$ cat src/rtl/mem_access_unit.sv
// Data-memory access unit for the MEM stage.
// Owns a byte-addressed little-endian word memory. Every aligned pipeline
// access takes MEM_LATENCY cycles in BUSY, then one DONE cycle. Loads are
// sign- or zero-extended, stores write byte lanes, and misaligned requests
// are rejected. A debug port reads whole words when the FSM is idle.
//
// Handshake: a request is i_valid & (i_mem_read | i_mem_write). The pipeline
// holds the request stable until o_done. o_stall is the inverse of "ready":
// while it is high the pipeline must not advance. o_done (one cycle) marks
// the cycle in which the pipeline may advance. o_addr_error (one cycle)
// marks a rejected misaligned request. o_du_valid (one cycle) marks
// o_du_read_data as valid.
module mem_access_unit #(
    parameter int NB_ADDR     = 32,
    parameter int NB_DATA     = 32,
    parameter int NB_DM_ADDR  = 5,
    parameter int MEM_LATENCY = 1
) (
    input  logic                  i_clock,
    input  logic                  i_reset,
    input  logic                  i_valid,
    input  logic                  i_mem_read,
    input  logic                  i_mem_write,
    input  logic [1:0]            i_size,
    input  logic                  i_signed,
    input  logic [NB_ADDR-1:0]    i_address,
    input  logic [NB_DATA-1:0]    i_write_data,
    output logic [NB_DATA-1:0]    o_read_data,
    output logic                  o_stall,
    output logic                  o_done,
    output logic                  o_addr_error,
    input  logic                  i_du_flag,
    input  logic                  i_du_read_enable,
    input  logic [NB_DM_ADDR-1:0] i_du_read_address,
    output logic [NB_DATA-1:0]    o_du_read_data,
    output logic                  o_du_valid,
    output logic [1:0]            o_fsm_state
);

    localparam int DEPTH = 1 << NB_DM_ADDR;
    localparam int CNT_W = (MEM_LATENCY > 1) ? $clog2(MEM_LATENCY) : 1;
    localparam logic [CNT_W-1:0] CNT_LOAD = CNT_W'(MEM_LATENCY - 1);

    typedef enum logic [1:0] {
        IDLE = 2'd0,
        BUSY = 2'd1,
        DONE = 2'd2
    } state_t;

    state_t              state;
    logic [CNT_W-1:0]    cnt;
    logic [NB_DATA-1:0]  mem [DEPTH];

    logic                  req;
    logic                  is_byte;
    logic                  is_half;
    logic                  is_word;
    logic                  misaligned;
    logic [NB_DM_ADDR-1:0] word_idx;
    logic [1:0]            lane;
    logic                  access_now;
    logic                  mem_we;
    logic [3:0]            byte_en;
    logic [NB_DATA-1:0]    wr_word;
    logic [NB_DATA-1:0]    rd_word;
    logic [7:0]            ld_byte;
    logic [15:0]           ld_half;
    logic [NB_DATA-1:0]    load_val;
    logic                  unused_addr_bits;

    // Address bits above the word index are ignored so the memory wraps.
    assign unused_addr_bits = ^i_address[NB_ADDR-1:NB_DM_ADDR+2];

    assign req        = i_valid & (i_mem_read | i_mem_write);
    assign is_byte    = (i_size == 2'b00);
    assign is_half    = (i_size == 2'b01);
    assign is_word    = i_size[1];
    assign misaligned = (is_half & i_address[0]) | (is_word & (|i_address[1:0]));
    assign word_idx   = i_address[NB_DM_ADDR+1:2];
    assign lane       = i_address[1:0];
    assign access_now = (state == BUSY) && (cnt == '0);
    assign mem_we     = access_now & i_valid & i_mem_write;
    assign o_fsm_state = state;

    // Stall covers the accepting IDLE cycle plus every BUSY cycle.
    assign o_stall = (state == BUSY) ||
                     ((state == IDLE) && !i_du_flag && req && !misaligned);

    // Byte-lane enables and lane-replicated store data for the current size.
    always_comb begin
        byte_en = 4'b1111;
        wr_word = i_write_data;
        if (is_byte) begin
            byte_en = 4'b0001 << lane;
            wr_word = {4{i_write_data[7:0]}};
        end else if (is_half) begin
            byte_en = i_address[1] ? 4'b1100 : 4'b0011;
            wr_word = {2{i_write_data[15:0]}};
        end
    end

    // Load lane extraction and sign/zero extension.
    always_comb begin
        rd_word  = mem[word_idx];
        ld_byte  = 8'(rd_word >> {lane, 3'b000});
        ld_half  = i_address[1] ? rd_word[31:16] : rd_word[15:0];
        load_val = rd_word;
        if (is_byte) begin
            load_val = {{24{i_signed & ld_byte[7]}}, ld_byte};
        end else if (is_half) begin
            load_val = {{16{i_signed & ld_half[15]}}, ld_half};
        end
    end

    // Memory array: byte-lane writes on the access edge, never reset.
    always_ff @(posedge i_clock) begin
        if (mem_we) begin
            for (int i = 0; i < 4; i++) begin
                if (byte_en[i]) begin
                    mem[word_idx][8*i +: 8] <= wr_word[8*i +: 8];
                end
            end
        end
    end

    // Access FSM with latency counter, registered results and pulses.
    always_ff @(posedge i_clock or posedge i_reset) begin
        if (i_reset) begin
            state          <= IDLE;
            cnt            <= '0;
            o_read_data    <= '0;
            o_du_read_data <= '0;
            o_done         <= 1'b0;
            o_addr_error   <= 1'b0;
            o_du_valid     <= 1'b0;
        end else begin
            o_done       <= 1'b0;
            o_addr_error <= 1'b0;
            o_du_valid   <= 1'b0;
            case (state)
                IDLE: begin
                    if (i_du_flag) begin
                        if (i_du_read_enable) begin
                            o_du_read_data <= mem[i_du_read_address];
                            o_du_valid     <= 1'b1;
                        end
                    end else if (req) begin
                        if (misaligned) begin
                            o_addr_error <= 1'b1;
                        end else begin
                            cnt   <= CNT_LOAD;
                            state <= BUSY;
                        end
                    end
                end
                BUSY: begin
                    if (cnt != '0) begin
                        cnt <= cnt - CNT_W'(1);
                    end else begin
                        if (i_valid && i_mem_read && !i_mem_write) begin
                            o_read_data <= load_val;
                        end
                        o_done <= 1'b1;
                        state  <= DONE;
                    end
                end
                DONE: begin
                    state <= IDLE;
                end
                default: begin
                    state <= IDLE;
                end
            endcase
        end
    end

endmodule

$ cat config.mk
export PLATFORM = asap7
export DESIGN_NAME = mem_access_unit
export DESIGN_NICKNAME = d
export VERILOG_FILES = /design/src/rtl/mem_access_unit.sv
export SDC_FILE = /design/constraint.sdc
export NUM_CORES = 1
export LEC_CHECK = 0
export ABC_AREA = 1
export BUFFER_PORTS_ARGS = -buffer_cell BUFx2_ASAP7_75t_R
export CAP_MARGIN = 30
export CORE_AREA = 1.5 1.5 49.1 49.3
export CORNER = TC
export DETAILED_ROUTE_END_ITERATION = 8
export DIE_AREA = 0 0 50.6 50.8
export HOLD_SLACK_MARGIN = 8.0
export PLACE_DENSITY = 0.6
export SLEW_MARGIN = 40
export SYNTH_ARGS = -nofsm -noshare
export SYNTH_HDL_FRONTEND = slang
export SYNTH_SLANG_ARGS = --single-unit
$ cat constraint.sdc
# times in ps, capacitances in fF
create_clock -name i_clock -period 575 [get_ports i_clock]
set_input_delay 57.5 -clock i_clock [delete_from_list [all_inputs] [get_ports i_clock]]
set_output_delay 57.5 -clock i_clock [all_outputs]
set_load 2 [all_outputs]
$ cat asap7_excerpts/config.mk
# From asap7/config.mk (excerpt)
# The design's config.mk overrides what is set with ?=.
export DONT_USE_CELLS          = *x1p*_ASAP7* *xp*_ASAP7*
export DONT_USE_CELLS          += SDF* ICG*
export IO_PLACER_H             ?= M4
export IO_PLACER_V             ?= M5
export MIN_ROUTING_LAYER       ?= M2
export MIN_CLK_ROUTING_LAYER   ?= M4
export MAX_ROUTING_LAYER       ?= M7
$ cat asap7_excerpts/tech.lef
# From asap7/lef/asap7_tech_1x_201209.lef (excerpt)
LAYER M1
  TYPE ROUTING ;
  DIRECTION VERTICAL ;
  PITCH 0.036 ;
  WIDTH 0.018 ;
END M1
LAYER M2
  TYPE ROUTING ;
  DIRECTION HORIZONTAL ;
  WIDTH 0.018 ;
  PITCH 0.045 0.036 ;
END M2
LAYER M3
  TYPE ROUTING ;
  DIRECTION VERTICAL ;
  PITCH 0.036 ;
  WIDTH 0.018 ;
END M3
LAYER M4
  TYPE ROUTING ;
  DIRECTION HORIZONTAL ;
  PITCH 0.048 ;
  WIDTH 0.024 ;
END M4
LAYER M5
  TYPE ROUTING ;
  DIRECTION VERTICAL ;
  PITCH 0.048 ;
  WIDTH 0.024 ;
END M5
LAYER M6
  TYPE ROUTING ;
  DIRECTION HORIZONTAL ;
  PITCH 0.064 ;
  WIDTH 0.032 ;
END M6
LAYER M7
  TYPE ROUTING ;
  DIRECTION VERTICAL ;
  PITCH 0.064 ;
  WIDTH 0.032 ;
  TYPE ROUTING ;
  DIRECTION VERTICAL ;
END M7
# From asap7/lef/asap7sc7p5t_28_R_1x_220121a.lef (excerpt)
SITE asap7sc7p5t
  CLASS CORE ;
  SIZE 0.054 BY 0.270 ;
END asap7sc7p5t
$ cat asap7_excerpts/setRC.tcl
# From asap7/setRC.tcl (excerpt)
# Resistance in kohm and capacitance in fF, per um of wire. Final timing uses extracted values instead.
set_layer_rc -layer M2 -resistance 4.62311E-02 -capacitance 1.84542E-01
set_layer_rc -layer M3 -resistance 3.63251E-02 -capacitance 1.53955E-01
set_layer_rc -layer M4 -resistance 2.03083E-02 -capacitance 1.89434E-01
set_layer_rc -layer M5 -resistance 1.93005E-02 -capacitance 1.71593E-01
set_layer_rc -layer M6 -resistance 1.18619E-02 -capacitance 1.76146E-01
set_layer_rc -layer M7 -resistance 1.25311E-02 -capacitance 1.47030E-01
set_wire_rc -signal -resistance 3.23151E-02 -capacitance 1.73323E-01
set_wire_rc -clock -resistance 5.13971E-02 -capacitance 1.44549E-01
$ cat asap7_excerpts/cells.lib
/* An excerpt, not the whole library; the values are those that the flow read. Cells: for some kinds
   of gate, the type with the most total area after synthesis (run 1). It also covers part of the
   worst setup path after layout (run 1). Delay tables are given for some arcs of that path, cut to
   the rows and columns near its slews and loads. Of an arc's conditions, only those that set its
   delay on the path are kept. All files have the units and conditions of the first. Everything else
   is left out. */
/* asap7/lib/NLDM/asap7sc7p5t_AO_RVT_TT_nldm_211120.lib.gz */
library (asap7sc7p5t_AO_RVT_TT_nldm_211120) {
  delay_model : table_lookup;
  capacitive_load_unit (1,ff);
  leakage_power_unit : "1pW";
  time_unit : "1ps";
  voltage_unit : "1V";
  input_threshold_pct_fall : 50;
  input_threshold_pct_rise : 50;
  nom_temperature : 25;
  nom_voltage : 0.7;
  output_threshold_pct_fall : 50;
  output_threshold_pct_rise : 50;
  slew_lower_threshold_pct_fall : 10;
  slew_lower_threshold_pct_rise : 10;
  slew_upper_threshold_pct_fall : 90;
  slew_upper_threshold_pct_rise : 90;
  operating_conditions (PVT_0P7V_25C) {
    process : 1;
    temperature : 25;
    voltage : 0.7;
  }
  lu_table_template (delay_template_7x7_x1) {
    variable_1 : input_net_transition;
    variable_2 : total_output_net_capacitance;
  }
  cell (AO21x1_ASAP7_75t_R) {
    area : 0.08748;
    leakage_power () {
      value : 121.333;
    }
    pin (Y) {
      direction : output;
      function : "(A1 * A2) + (B)";
      max_capacitance : 46.08;
      timing () {
        related_pin : "B";
        timing_sense : positive_unate;
        timing_type : combinational;
        when : "(!A1 * A2)";
        cell_rise (delay_template_7x7_x1) {
          index_1 ("10, 20, 40");
          index_2 ("0.72, 1.44, 2.88");
          values ( \
            "15.5146, 18.6053, 24.4576", \
            "18.483, 21.5831, 27.4473", \
            "22.6296, 25.7789, 31.7062" \
          );
        }
      }
    }
    pin (A1) {
      direction : input;
      capacitance : 0.556025;
      rise_capacitance : 0.556025;
      fall_capacitance : 0.547479;
    }
    pin (A2) {
      direction : input;
      capacitance : 0.57002;
      rise_capacitance : 0.57002;
      fall_capacitance : 0.56961;
    }
    pin (B) {
      direction : input;
      capacitance : 0.570737;
      rise_capacitance : 0.56451;
      fall_capacitance : 0.570737;
    }
  }
}
/* asap7/lib/NLDM/asap7sc7p5t_INVBUF_RVT_TT_nldm_220122.lib.gz */
library (asap7sc7p5t_INVBUF_RVT_TT_nldm_211120) {
  lu_table_template (delay_template_7x7_x1) {
    variable_1 : input_net_transition;
    variable_2 : total_output_net_capacitance;
  }
  cell (BUFx3_ASAP7_75t_R) {
    area : 0.08748;
    pin (Y) {
      direction : output;
      function : "A";
      max_capacitance : 92.16;
      timing () {
        related_pin : "A";
        timing_sense : positive_unate;
        timing_type : combinational;
        cell_fall (delay_template_7x7_x1) {
          index_1 ("80, 160, 320");
          index_2 ("2.88, 5.76, 11.52");
          values ( \
            "39.3076, 43.3931, 50.3196", \
            "51.374, 55.7983, 62.9923", \
            "67.6884, 72.6856, 80.5673" \
          );
        }
      }
    }
    pin (A) {
      direction : input;
      capacitance : 0.62959;
      rise_capacitance : 0.62959;
      fall_capacitance : 0.629566;
    }
  }
  cell (INVx1_ASAP7_75t_R) {
    area : 0.04374;
    leakage_power () {
      value : 51.1588;
    }
    pin (Y) {
      direction : output;
      function : "!A";
      max_capacitance : 46.08;
    }
    pin (A) {
      direction : input;
      capacitance : 0.619928;
      rise_capacitance : 0.619928;
      fall_capacitance : 0.619647;
    }
  }
}
/* asap7/lib/NLDM/asap7sc7p5t_OA_RVT_TT_nldm_211120.lib.gz */
library (asap7sc7p5t_OA_RVT_TT_nldm_211120) {
  cell (OAI21x1_ASAP7_75t_R) {
    area : 0.11664;
    leakage_power () {
      value : 140.085;
    }
    pin (Y) {
      direction : output;
      function : "(!A1 * !A2) + (!B)";
      max_capacitance : 46.08;
    }
    pin (A1) {
      direction : input;
      capacitance : 1.1124;
      rise_capacitance : 1.1124;
      fall_capacitance : 1.09705;
    }
    pin (A2) {
      direction : input;
      capacitance : 0.952497;
      rise_capacitance : 0.952497;
      fall_capacitance : 0.952422;
    }
    pin (B) {
      direction : input;
      capacitance : 1.25069;
      rise_capacitance : 1.24855;
      fall_capacitance : 1.25069;
    }
  }
}
/* asap7/lib/NLDM/asap7sc7p5t_SEQ_RVT_TT_nldm_220123.lib */
library (asap7sc7p5t_SEQ_RVT_TT_nldm_220123) {
  cell (DFFHQNx1_ASAP7_75t_R) {
    area : 0.2916;
    leakage_power () {
      value : 229.737;
    }
    pin (QN) {
      direction : output;
      function : "IQN";
      max_capacitance : 46.08;
    }
    pin (CLK) {
      direction : input;
      capacitance : 0.474736;
      rise_capacitance : 0.474467;
      fall_capacitance : 0.474736;
    }
    pin (D) {
      direction : input;
      capacitance : 0.558822;
      rise_capacitance : 0.558822;
      fall_capacitance : 0.555706;
    }
    ff (IQN,IQNN) {
      clocked_on : "CLK";
      next_state : "!D";
    }
  }
}
/* asap7/lib/NLDM/asap7sc7p5t_SIMPLE_RVT_TT_nldm_211120.lib.gz */
library (asap7sc7p5t_SIMPLE_RVT_TT_nldm_211120) {
  lu_table_template (delay_template_7x7_x1) {
    variable_1 : input_net_transition;
    variable_2 : total_output_net_capacitance;
  }
  cell (AND3x1_ASAP7_75t_R) {
    area : 0.08748;
    pin (Y) {
      direction : output;
      function : "(A * B * C)";
      max_capacitance : 46.08;
      timing () {
        related_pin : "A";
        timing_sense : positive_unate;
        timing_type : combinational;
        cell_rise (delay_template_7x7_x1) {
          index_1 ("10, 20");
          index_2 ("0.72, 1.44, 2.88");
          values ( \
            "23.199, 27.0287, 33.423", \
            "26.0651, 29.7847, 36.242" \
          );
        }
      }
    }
    pin (A) {
      direction : input;
      capacitance : 0.589755;
      rise_capacitance : 0.589102;
      fall_capacitance : 0.589755;
    }
    pin (B) {
      direction : input;
      capacitance : 0.553015;
      rise_capacitance : 0.553015;
      fall_capacitance : 0.541101;
    }
    pin (C) {
      direction : input;
      capacitance : 0.55229;
      rise_capacitance : 0.55229;
      fall_capacitance : 0.539277;
    }
  }
  cell (NAND2x1_ASAP7_75t_R) {
    area : 0.08748;
    pin (Y) {
      direction : output;
      function : "(!A) + (!B)";
      max_capacitance : 46.08;
      timing () {
        related_pin : "B";
        timing_sense : negative_unate;
        timing_type : combinational;
        cell_fall (delay_template_7x7_x1) {
          index_1 ("10, 20, 40, 80");
          index_2 ("1.44, 2.88, 5.76, 11.52");
          values ( \
            "10.2745, 14.4145, 22.6994, 39.1016", \
            "13.1088, 17.7457, 25.9856, 42.3784", \
            "16.8992, 23.1671, 32.7547, 49.335", \
            "21.3879, 30.0204, 43.0511, 62.8081" \
          );
        }
      }
    }
    pin (A) {
      direction : input;
      capacitance : 0.990183;
      rise_capacitance : 0.990183;
      fall_capacitance : 0.953971;
    }
    pin (B) {
      direction : input;
      capacitance : 0.990331;
      rise_capacitance : 0.988843;
      fall_capacitance : 0.990331;
    }
  }
  cell (NOR2x1_ASAP7_75t_R) {
    area : 0.08748;
    leakage_power () {
      value : 82.0628;
    }
    pin (Y) {
      direction : output;
      function : "(!A * !B)";
      max_capacitance : 46.08;
    }
    pin (A) {
      direction : input;
      capacitance : 1.00136;
      rise_capacitance : 0.963743;
      fall_capacitance : 1.00136;
    }
    pin (B) {
      direction : input;
      capacitance : 1.01718;
      rise_capacitance : 1.01718;
      fall_capacitance : 1.01471;
    }
  }
  cell (OR3x1_ASAP7_75t_R) {
    area : 0.08748;
    pin (Y) {
      direction : output;
      function : "(A) + (B) + (C)";
      max_capacitance : 46.08;
      timing () {
        related_pin : "A";
        timing_sense : positive_unate;
        timing_type : combinational;
        cell_fall (delay_template_7x7_x1) {
          index_1 ("10, 20, 40");
          index_2 ("11.52, 23.04");
          values ( \
            "65.7187, 103.179", \
            "68.614, 106.062", \
            "74.2353, 111.694" \
          );
        }
      }
    }
    pin (A) {
      direction : input;
      capacitance : 0.591509;
      rise_capacitance : 0.591509;
      fall_capacitance : 0.589412;
    }
    pin (B) {
      direction : input;
      capacitance : 0.553062;
      rise_capacitance : 0.541743;
      fall_capacitance : 0.553062;
    }
    pin (C) {
      direction : input;
      capacitance : 0.553348;
      rise_capacitance : 0.540973;
      fall_capacitance : 0.553348;
    }
  }
}
; Cells and area after synthesis (run 1), for the excerpt's cell types
[synth_cells_by_type]
columns = lib_cell, count, total_area_um2
row1 = DFFHQNx1, 1024, 298.598
row2 = AO21x1, 1757, 153.702
row3 = NOR2x1, 1330, 116.348
row4 = INVx1, 1170, 51.176
row5 = OAI21x1, 348, 40.591
row6 = NAND2x1, 373, 32.630
row7 = BUFx3, 183, 16.009
row8 = AND3x1, 159, 13.909
row9 = OR3x1, 159, 13.909
row10 = other types (30), 1759, 210.666
row11 = all cells, 8262, 947.540

; Slew, load and delay along the final worst setup path (run 1)
; Loads are pin plus wire capacitance. Wire resistance can move a delay away from a plain table lookup.
[layout_launch]
path_kind = reg2reg
launch_clock_arrival_ps = 94.2
[layout_arcs]
columns = lib_cell, arc, edge_in_out, input_wire_delay_ps, input_transition_ps, load_cap_fF, arc_delay_ps
row1 = DFFASRHQNx1, CLK -> QN, rise -> fall, 0.0, 16.6, 3.94, 76.0
row2 = INVx2, A -> Y, fall -> rise, 0.2, 46.4, 1.27, 15.0
row3 = AND3x1, A -> Y, rise -> rise, 0.1, 16.6, 1.78, 30.3
row4 = NAND2x1, B -> Y, rise -> fall, 0.1, 22.3, 5.55, 25.0
row5 = AO21x1, B -> Y, fall -> fall, 2.5, 41.8, 17.41, 80.0
row6 = BUFx3, A -> Y, fall -> fall, 2.8, 134.7, 10.22, 56.2
row7 = OR3x1, A -> Y, fall -> fall, 2.8, 34.3, 18.25, 92.3
row8 = NOR2x1, B -> Y, fall -> rise, 3.9, 138.8, 0.82, 25.0
row9 = AO21x1, B -> Y, rise -> rise, 0.1, 33.1, 0.68, 21.0
[layout_capture]
arrival_time_ps = 527.4
required_time_ps = 652.4
slack_ps = 125.0

==> run metrics, run 1 <==
status finished, final reports clean; Die Span Y 50.80 um; Placed Cells incl. Taps slightly above 8,000; slowest CP cell OR3x1; Clock power frac 0.419; clock buffer depth 3; Worst path top cell family by delay simple AND/OR/NAND/NOR gates; relative slew slack 0.3427; Int Power 3.974 mW; Die Wd around 51 um; post-synth design cell area roughly 950 sq um; distinct cell type count after synthesis 39; most common cell in the netlist AO21x1; max-cap viol count 0; asr flop ratio synth 0.06313; worst skew pair latency 100 ps; 1st-iter DRT viols around 1,400; CP Capture Type register; synthesized area per cell 0.1147 sq um; drt wl/cell around 3.2 um; total CTS buffers 66; unrepaired setup endpoints after global routing no; ranking of synthesized cells by area DFFHQNx1 (32%), AO21x1 (16%), NOR2x1 (12%); worst hold slack approximately 18 ps; sequential power share 0.442; Max Clk Rate 2.222 GHz; Post-Place Setup Slack 57.96 ps; setup_tns 0 ps; R2R depth 8; # diodes 0; vias per cell 8.427; critical path class reg -> reg; WL final 27.13 mm; CTS HTree Levels 3; M4 wire length 3.090 mm; worst reg-to-reg setup slack 125 ps; Core Rows ~180; CTS root buffer BUFx16f; reg-to-reg startpoint o_fsm_state[0]$_DFFE_PP0P_; worst stage delay on the critical path 92 ps; Commonest cells post-synth AO21x1 (1,757), NOR2x1 (1,330), INVx1 (1,170); drt pass-1 iters 4; wire length on M2 10.17 mm; post-synth top area cell DFFHQNx1; worst slew pin tran 210.3 ps; global route overflow 0; Reg-to-Reg End mem[1][28]$_DFFE_PP_; power density cells 5528 nW/um^2; most used cell, CP AO21x1; clk slew on worst S/H paths approximately 17 ps; setup ws final about 120 ps; buffers added on ports about 120; gr usage total 0.1216; Worst EP required roughly 650 ps; HP Class in -> async; setup repair bufs after CTS 0; CTS tree built; crit path DAT roughly 530 ps; Combinational Power Share 0.139; Mapped Cells a little over 8,000; Seq/Total Area, Yosys 0.3427; critical path buffer and inverter count 2; Yosys Warn Count 1; core area approximately 2300 sq um; GP Congestion 0.5860; Switch Pwr ~1.4 mW; setup violators final 0; M3 wire len around 13 mm; largest net degree at the start of global routing 89; WP depth 8; vias 70,942; post-DP HPWL 17.95 mm; synthesized flop and latch total around 1,100; final hold vios 0; crit-path cells INVx2, AND3x1, NAND2x1, AO21x1, BUFx3, OR3x1, NOR2x1, AO21x1; Final Instance Count excl. Fillers between 8,000 and 9,000; leakage power 892.6 nW; Worst VDD drop between 3 and 4 mV; share of cells above drive strength 1 0.09979; Yosys top cell area share 0.3151; DRC Markers 0; CP startpoint kind register; switching share of power 0.2562; first-pass GRT wire length 38.18 mm; CP Max Fanout 21; clk sinks ~1,100; Nets about 8,000; initial cell density of the core 0.4191; vias in the first global route 60,565; Area growth, synth to finish 2.025%; die area about 2600 sq um; final critical-path share of the clock period 0.7827; Max Transition Viols Final 0; Ports 149; Synth Flop Type DFFHQNx1; post-route ant nets 0; fin crit period 450.0 ps; clock skew 11.85 ps
[logic make-up (layout without fill, tap and decap cells)]
group                  after synthesis  after routing  synth area share
buffers and inverters             1978           1625            0.1281
and+or+nand+nor                   2099           2099            0.1961
other                                1             69        0.00004616
DFF                               1093           1093            0.3427
AOI/OAI and AO/OA                 3091           3091            0.3330
[layout make-up]
class	count	area (sq um)
fillers	11494	1294
multi-input cells	5190	501.4
flip-flops and latches	1093	324.8
inverters	1178	52.12
repair buffers	328	35.78
clock buffers	106	35.53
well taps	441	12.86
tie cells	69	3.018
clock inverters	13	1.239
[worst reg2reg max path, stage by stage, from the launching register on]
cell	delay, ps
DFFASRHQNx1	76
INVx2	15
AND3x1	30
NAND2x1	25
AO21x1	82
BUFx3	59
OR3x1	95
NOR2x1	29
AO21x1	21
[power groups by stage]
| stage | Clock [mW] | Sequential, mW | Combinational (mW) |
|---|---|---|---|
| 2_1_floorplan | 0 | 2.44 | 0.571 |
| 3_3_place_gp | 0 | 2.44 | 0.714 |
| 3_5_place_dp | 0 | 2.44 | 0.730 |
| 4_1_cts | 2.24 | 2.37 | 0.734 |
| 5_1_grt | 2.31 | 2.36 | 0.772 |
| 6_report | 2.24 | 2.36 | 0.742 |
[metrics by stage]
step,util,total power [mW],area [sq um]
4_1_cts,0.4259,5.342,963.0
6_report,0.4276,5.344,966.7
3_3_place_gp,0.4072,3.152,920.6
3_5_place_dp,0.4094,3.170,925.6
2_1_floorplan,-,3.008,950.5
5_1_grt,0.4276,5.443,966.7
[layer usage]
| layer | up-vias | GRT usage | part of all wire |
|---|---|---|---|
| M4 | 333 | 0.02849 | 0.11 |
| M5 | 2 | 0.02175 | 0.025 |
| M6 | 0 | 0 | 0.00011 |
| M2 | 39909 | 0.2887 | 0.37 |
| M7 | - | 0 | 0 |
| M1 | 26143 | - | - |
| M3 | 4555 | 0.2510 | 0.49 |
[timing repair]
item | 4_1_cts | 5_1_grt
setup endpoints to repair | 0 | 0
gates resized for setup | 0 | 0
hold buffers | 8 | 1
endpoints found under the hold margin | 47 | 6
[cells in the final DEF (no fill, tap or decap), types with 4 or more instances in the layout]
master	n
AO21x1	1750
NOR2x1	1330
INVx1	1156
DFFHQNx1	1024
AO22x1	400
NAND2x1	373
OAI21x1	348
OA21x2	262
AOI21x1	181
AND3x1	159
OR3x1	159
BUFx2	138
BUFx3	110
AOI22x1	96
DFFASRHQNx1	69
TIEHIx1	69
BUFx24	66
BUFx6f	52
AND2x2	35
NOR3x1	23
BUFx10	23
AO221x1	20
INVx2	16
BUFx16f	15
BUFx12	14
INVx3	12
AND4x1	11
OA211x2	10
BUFx4f	10
AO21x2	8
AND3x2	4
AOI221x1	4
AO32x1	4
OAI22x1	4
[state kept, by name, summed over array words and instances, names as in the netlist]
register        cells
o_done              1
o_du_valid          1
mem              1024
o_addr_error        1
o_fsm_state         2
o_du_read_data     32
o_read_data        32
[worst max path at each step]
stage | start | to | slack, ps
after detailed placement | i_address[3] | mem[22][24]$_DFFE_PP_ | 58
final | o_fsm_state[0]$_DFFE_PP0P_ | mem[1][28]$_DFFE_PP_ | 125
after global placement | i_address[3] | mem[22][24]$_DFFE_PP_ | 52
after global routing | o_fsm_state[0]$_DFFE_PP0P_ | mem[1][28]$_DFFE_PP_ | 119
after floorplan | o_fsm_state[0]$_DFFE_PP0P_ | mem[10][29]$_DFFE_PP_ | 245
after CTS | o_fsm_state[0]$_DFFE_PP0P_ | mem[1][28]$_DFFE_PP_ | 133
No activity file was read; power rests on OpenSTA's default activity.
==> run 2, diff against run 1 <==
==> constraint.sdc (replaced) <==
# times in ps, capacitances in fF
create_clock -name i_clock -period 465 [get_ports i_clock]
set_input_delay 46.5 -clock i_clock [delete_from_list [all_inputs] [get_ports i_clock]]
set_output_delay 46.5 -clock i_clock [all_outputs]
set_load 2 [all_outputs]
==> run 2 against run 1 <==
Sequential power grew 24%. Critical path type unchanged. Largest power group unchanged. Clock skew decreased by 2.3 ps. Sequential share of layout area is 0.35 points lower. First-iteration DRC count down 1.2%. Global-route usage decreased by 0.11 points.
==> run metrics, run 2 (synthesis gave the netlist of run 1 again) <==
status finished, final reports clean; buffers added on ports 123 (unchanged); vias in the first global route 60,676 (+0.18%); setup_tns 0 ps (unchanged); DRC Markers 0 (unchanged); worst slew pin tran 189.5 ps (-20.87 ps); crit path to mem[23][18]$_DFFE_PP_; Reg-to-Reg End mem[23][18]$_DFFE_PP_; Max Transition Viols Final 0 (unchanged); fin crit period 404.2 ps (-45.79 ps); CTS tree built; vias per cell 8.278 (-1.8%); Placed Cells incl. Taps 8,393 (+1.4%); CP startpoint kind register; share of cells above drive strength 1 0.1123 (+0.01246); Worst VDD drop 4.571 mV (+35%); unrepaired setup endpoints after global routing no; initial cell density of the core 0.4191 (unchanged); 1st-iter DRT viols 1,395 (-1.2%); largest registers mem (1024), o_du_read_data (32), o_read_data (32); CP Capture Type register; Ports 149 (unchanged); clk sinks 1,093 (unchanged); Max Clk Rate 2.474 GHz (+11%); reg-to-reg startpoint o_fsm_state[0]$_DFFE_PP0P_; M3 wire len 13.14 mm (-0.48%); Nets 8,118 (+1.4%); R2R depth 8 (unchanged); worst reg-to-reg setup slack 61 ps (-64 ps); post-DP HPWL 18.08 mm (+0.74%); M4 wire length 2.781 mm (-10%); GP Congestion 0.5915 (+0.94%); Layout fillers 11,399 (-0.83%); Pwr Total 6.613 mW (+24%); vias 70,611 (-0.47%); Die Wd 50.60 um (unchanged); HP Class in -> reg; Post-Place Setup Slack 12.89 ps (-45.07 ps); Area growth, synth to finish 3.111%; Core Rows 176 (unchanged); core area 2261 sq um (unchanged); clock buffer depth 3 (unchanged); max-cap viol count 0 (unchanged); Critical Path Source o_fsm_state[0]$_DFFE_PP0P_; WL final 26.82 mm (-1.1%); power density cells 6768 nW/um^2 (+22%); clock skew 9.551 ps (-2.294 ps); clk slew on worst S/H paths 16 ps (about the same); drt wl/cell 3.144 um (-2.4%); Worst EP required 544 ps (-109 ps); final hold vios 0 (unchanged); register area 324.8 sq um (unchanged); first-pass GRT wire length 37.94 mm (-0.63%); worst skew pair latency 97 ps (-3 ps); Final Instance Count excl. Fillers 8,530 (+1.3%); gr usage total 0.1205 (-0.001102); CTS HTree Levels 3 (unchanged); setup violators final 0 (unchanged); global route overflow 0 (unchanged); area of placed instances 937.4 sq um (+1.3%); largest net degree at the start of global routing 127 (+43%); relative slew slack 0.4079 (+0.06521); final critical-path share of the clock period 0.8694 (+0.08668); leakage power 912.2 nW (+2.2%); drt pass-1 iters 4 (unchanged); CP Max Fanout 32 (+52%); most common cell after layout, fill and taps aside AO21x1; most frequent cells in the layout AO21x1 (1,751), NOR2x1 (1,330), INVx1 (1,155); post-route ant nets 0 (unchanged); Biggest register mem; total CTS buffers 66 (unchanged); Largest register FFs 1,024 (unchanged); die area 2570 sq um (unchanged); Die Span Y 50.80 um (unchanged); crit path DAT 483 ps (-45 ps); critical path class reg -> reg; final instance area 977.0 sq um (+1.1%); fin util 0.4322 (+0.004553); # diodes 0 (unchanged); worst hold slack 27.72 ps (+9.527 ps); setup ws final 60.75 ps (-64.21 ps); CTS root buffer BUFx16f; area of the multi-input gates 501.4 sq um (about the same); wire length on M2 10.21 mm (+0.38%); setup repair bufs after CTS 0 (unchanged)
==> run 2: cell types whose count changed in the layout (fill, tap and decap cells not counted), moves of 2 or more <==
| cell | change |
|---|---|
| BUFx3 | +91 |
| BUFx12f | -2 |
| BUFx2 | +7 |
| BUFx10 | -2 |
| INVx5 | +2 |
| BUFx6f | +28 |
| BUFx16f | -6 |
| INVx3 | -3 |
| BUFx24 | +4 |
| BUFx12 | -8 |
| BUFx4f | +2 |
==> run 2: timing repair <==
action / 4_1_cts / 5_1_grt
endpoints found under the hold margin: 55 / 0
hold buffers: 15 / 0
gates resized for setup: 0 / 0
==> run 2: critical path, cell delays in order (launching register included) <==
cell	delay (ps)
DFFASRHQNx1	76
INVx2	15
AND3x1	30
NAND2x1	22
AO21x1	30
BUFx3	35
OR3x1	100
NOR2x1	24
AO21x1	20
==> run 2: how the worst min path moves through the flow <==
stage          depth (start not counted)                           from  slack [ps]                       endpoint
2_1_floorplan                          1  o_du_read_data[0]$_DFFE_PP0P_          56  o_du_read_data[0]$_DFFE_PP0P_
3_3_place_gp                           1  o_du_read_data[0]$_DFFE_PP0P_          65  o_du_read_data[0]$_DFFE_PP0P_
3_5_place_dp                           1  o_du_read_data[0]$_DFFE_PP0P_          64  o_du_read_data[0]$_DFFE_PP0P_
4_1_cts                                5               i_write_data[17]           8           mem[2][17]$_DFFE_PP_
5_1_grt                                4                i_write_data[2]          19           mem[16][2]$_DFFE_PP_
6_report                               4                i_write_data[2]          28           mem[16][2]$_DFFE_PP_
==> run 2: layout make-up <==
type                            count  share of cell area
Clock inverter                     11            0.001761
Timing Repair Buffer              441             0.04677
Sequential cell                  1093              0.3324
Multi-Input combinational cell   5190              0.5132
Tie cell                           69            0.003089
Tap cell                          441             0.01316
Clock buffer                      107             0.03626
Inverter                         1178             0.05336
==> run 2: report_power, final <==
group	internal [mW]	switching (mW)	total (mW)
registers	2.89	0.0340	2.92
clock network	1.70	1.07	2.77
logic	0.327	0.591	0.919
total	4.91	1.70	6.61
==> run 2: layer usage <==
| metal | GRT usage | vias to the layer above | share of wire |
|---|---|---|---|
| M7 | 0 | - | 0 |
| M6 | 0 | 0 | 0.000037 |
| M5 | 0.02277 | 2 | 0.026 |
| M4 | 0.02294 | 370 | 0.10 |
| M3 | 0.2511 | 4188 | 0.49 |
| M2 | 0.2870 | 39683 | 0.38 |
| M1 | - | 26368 | - |
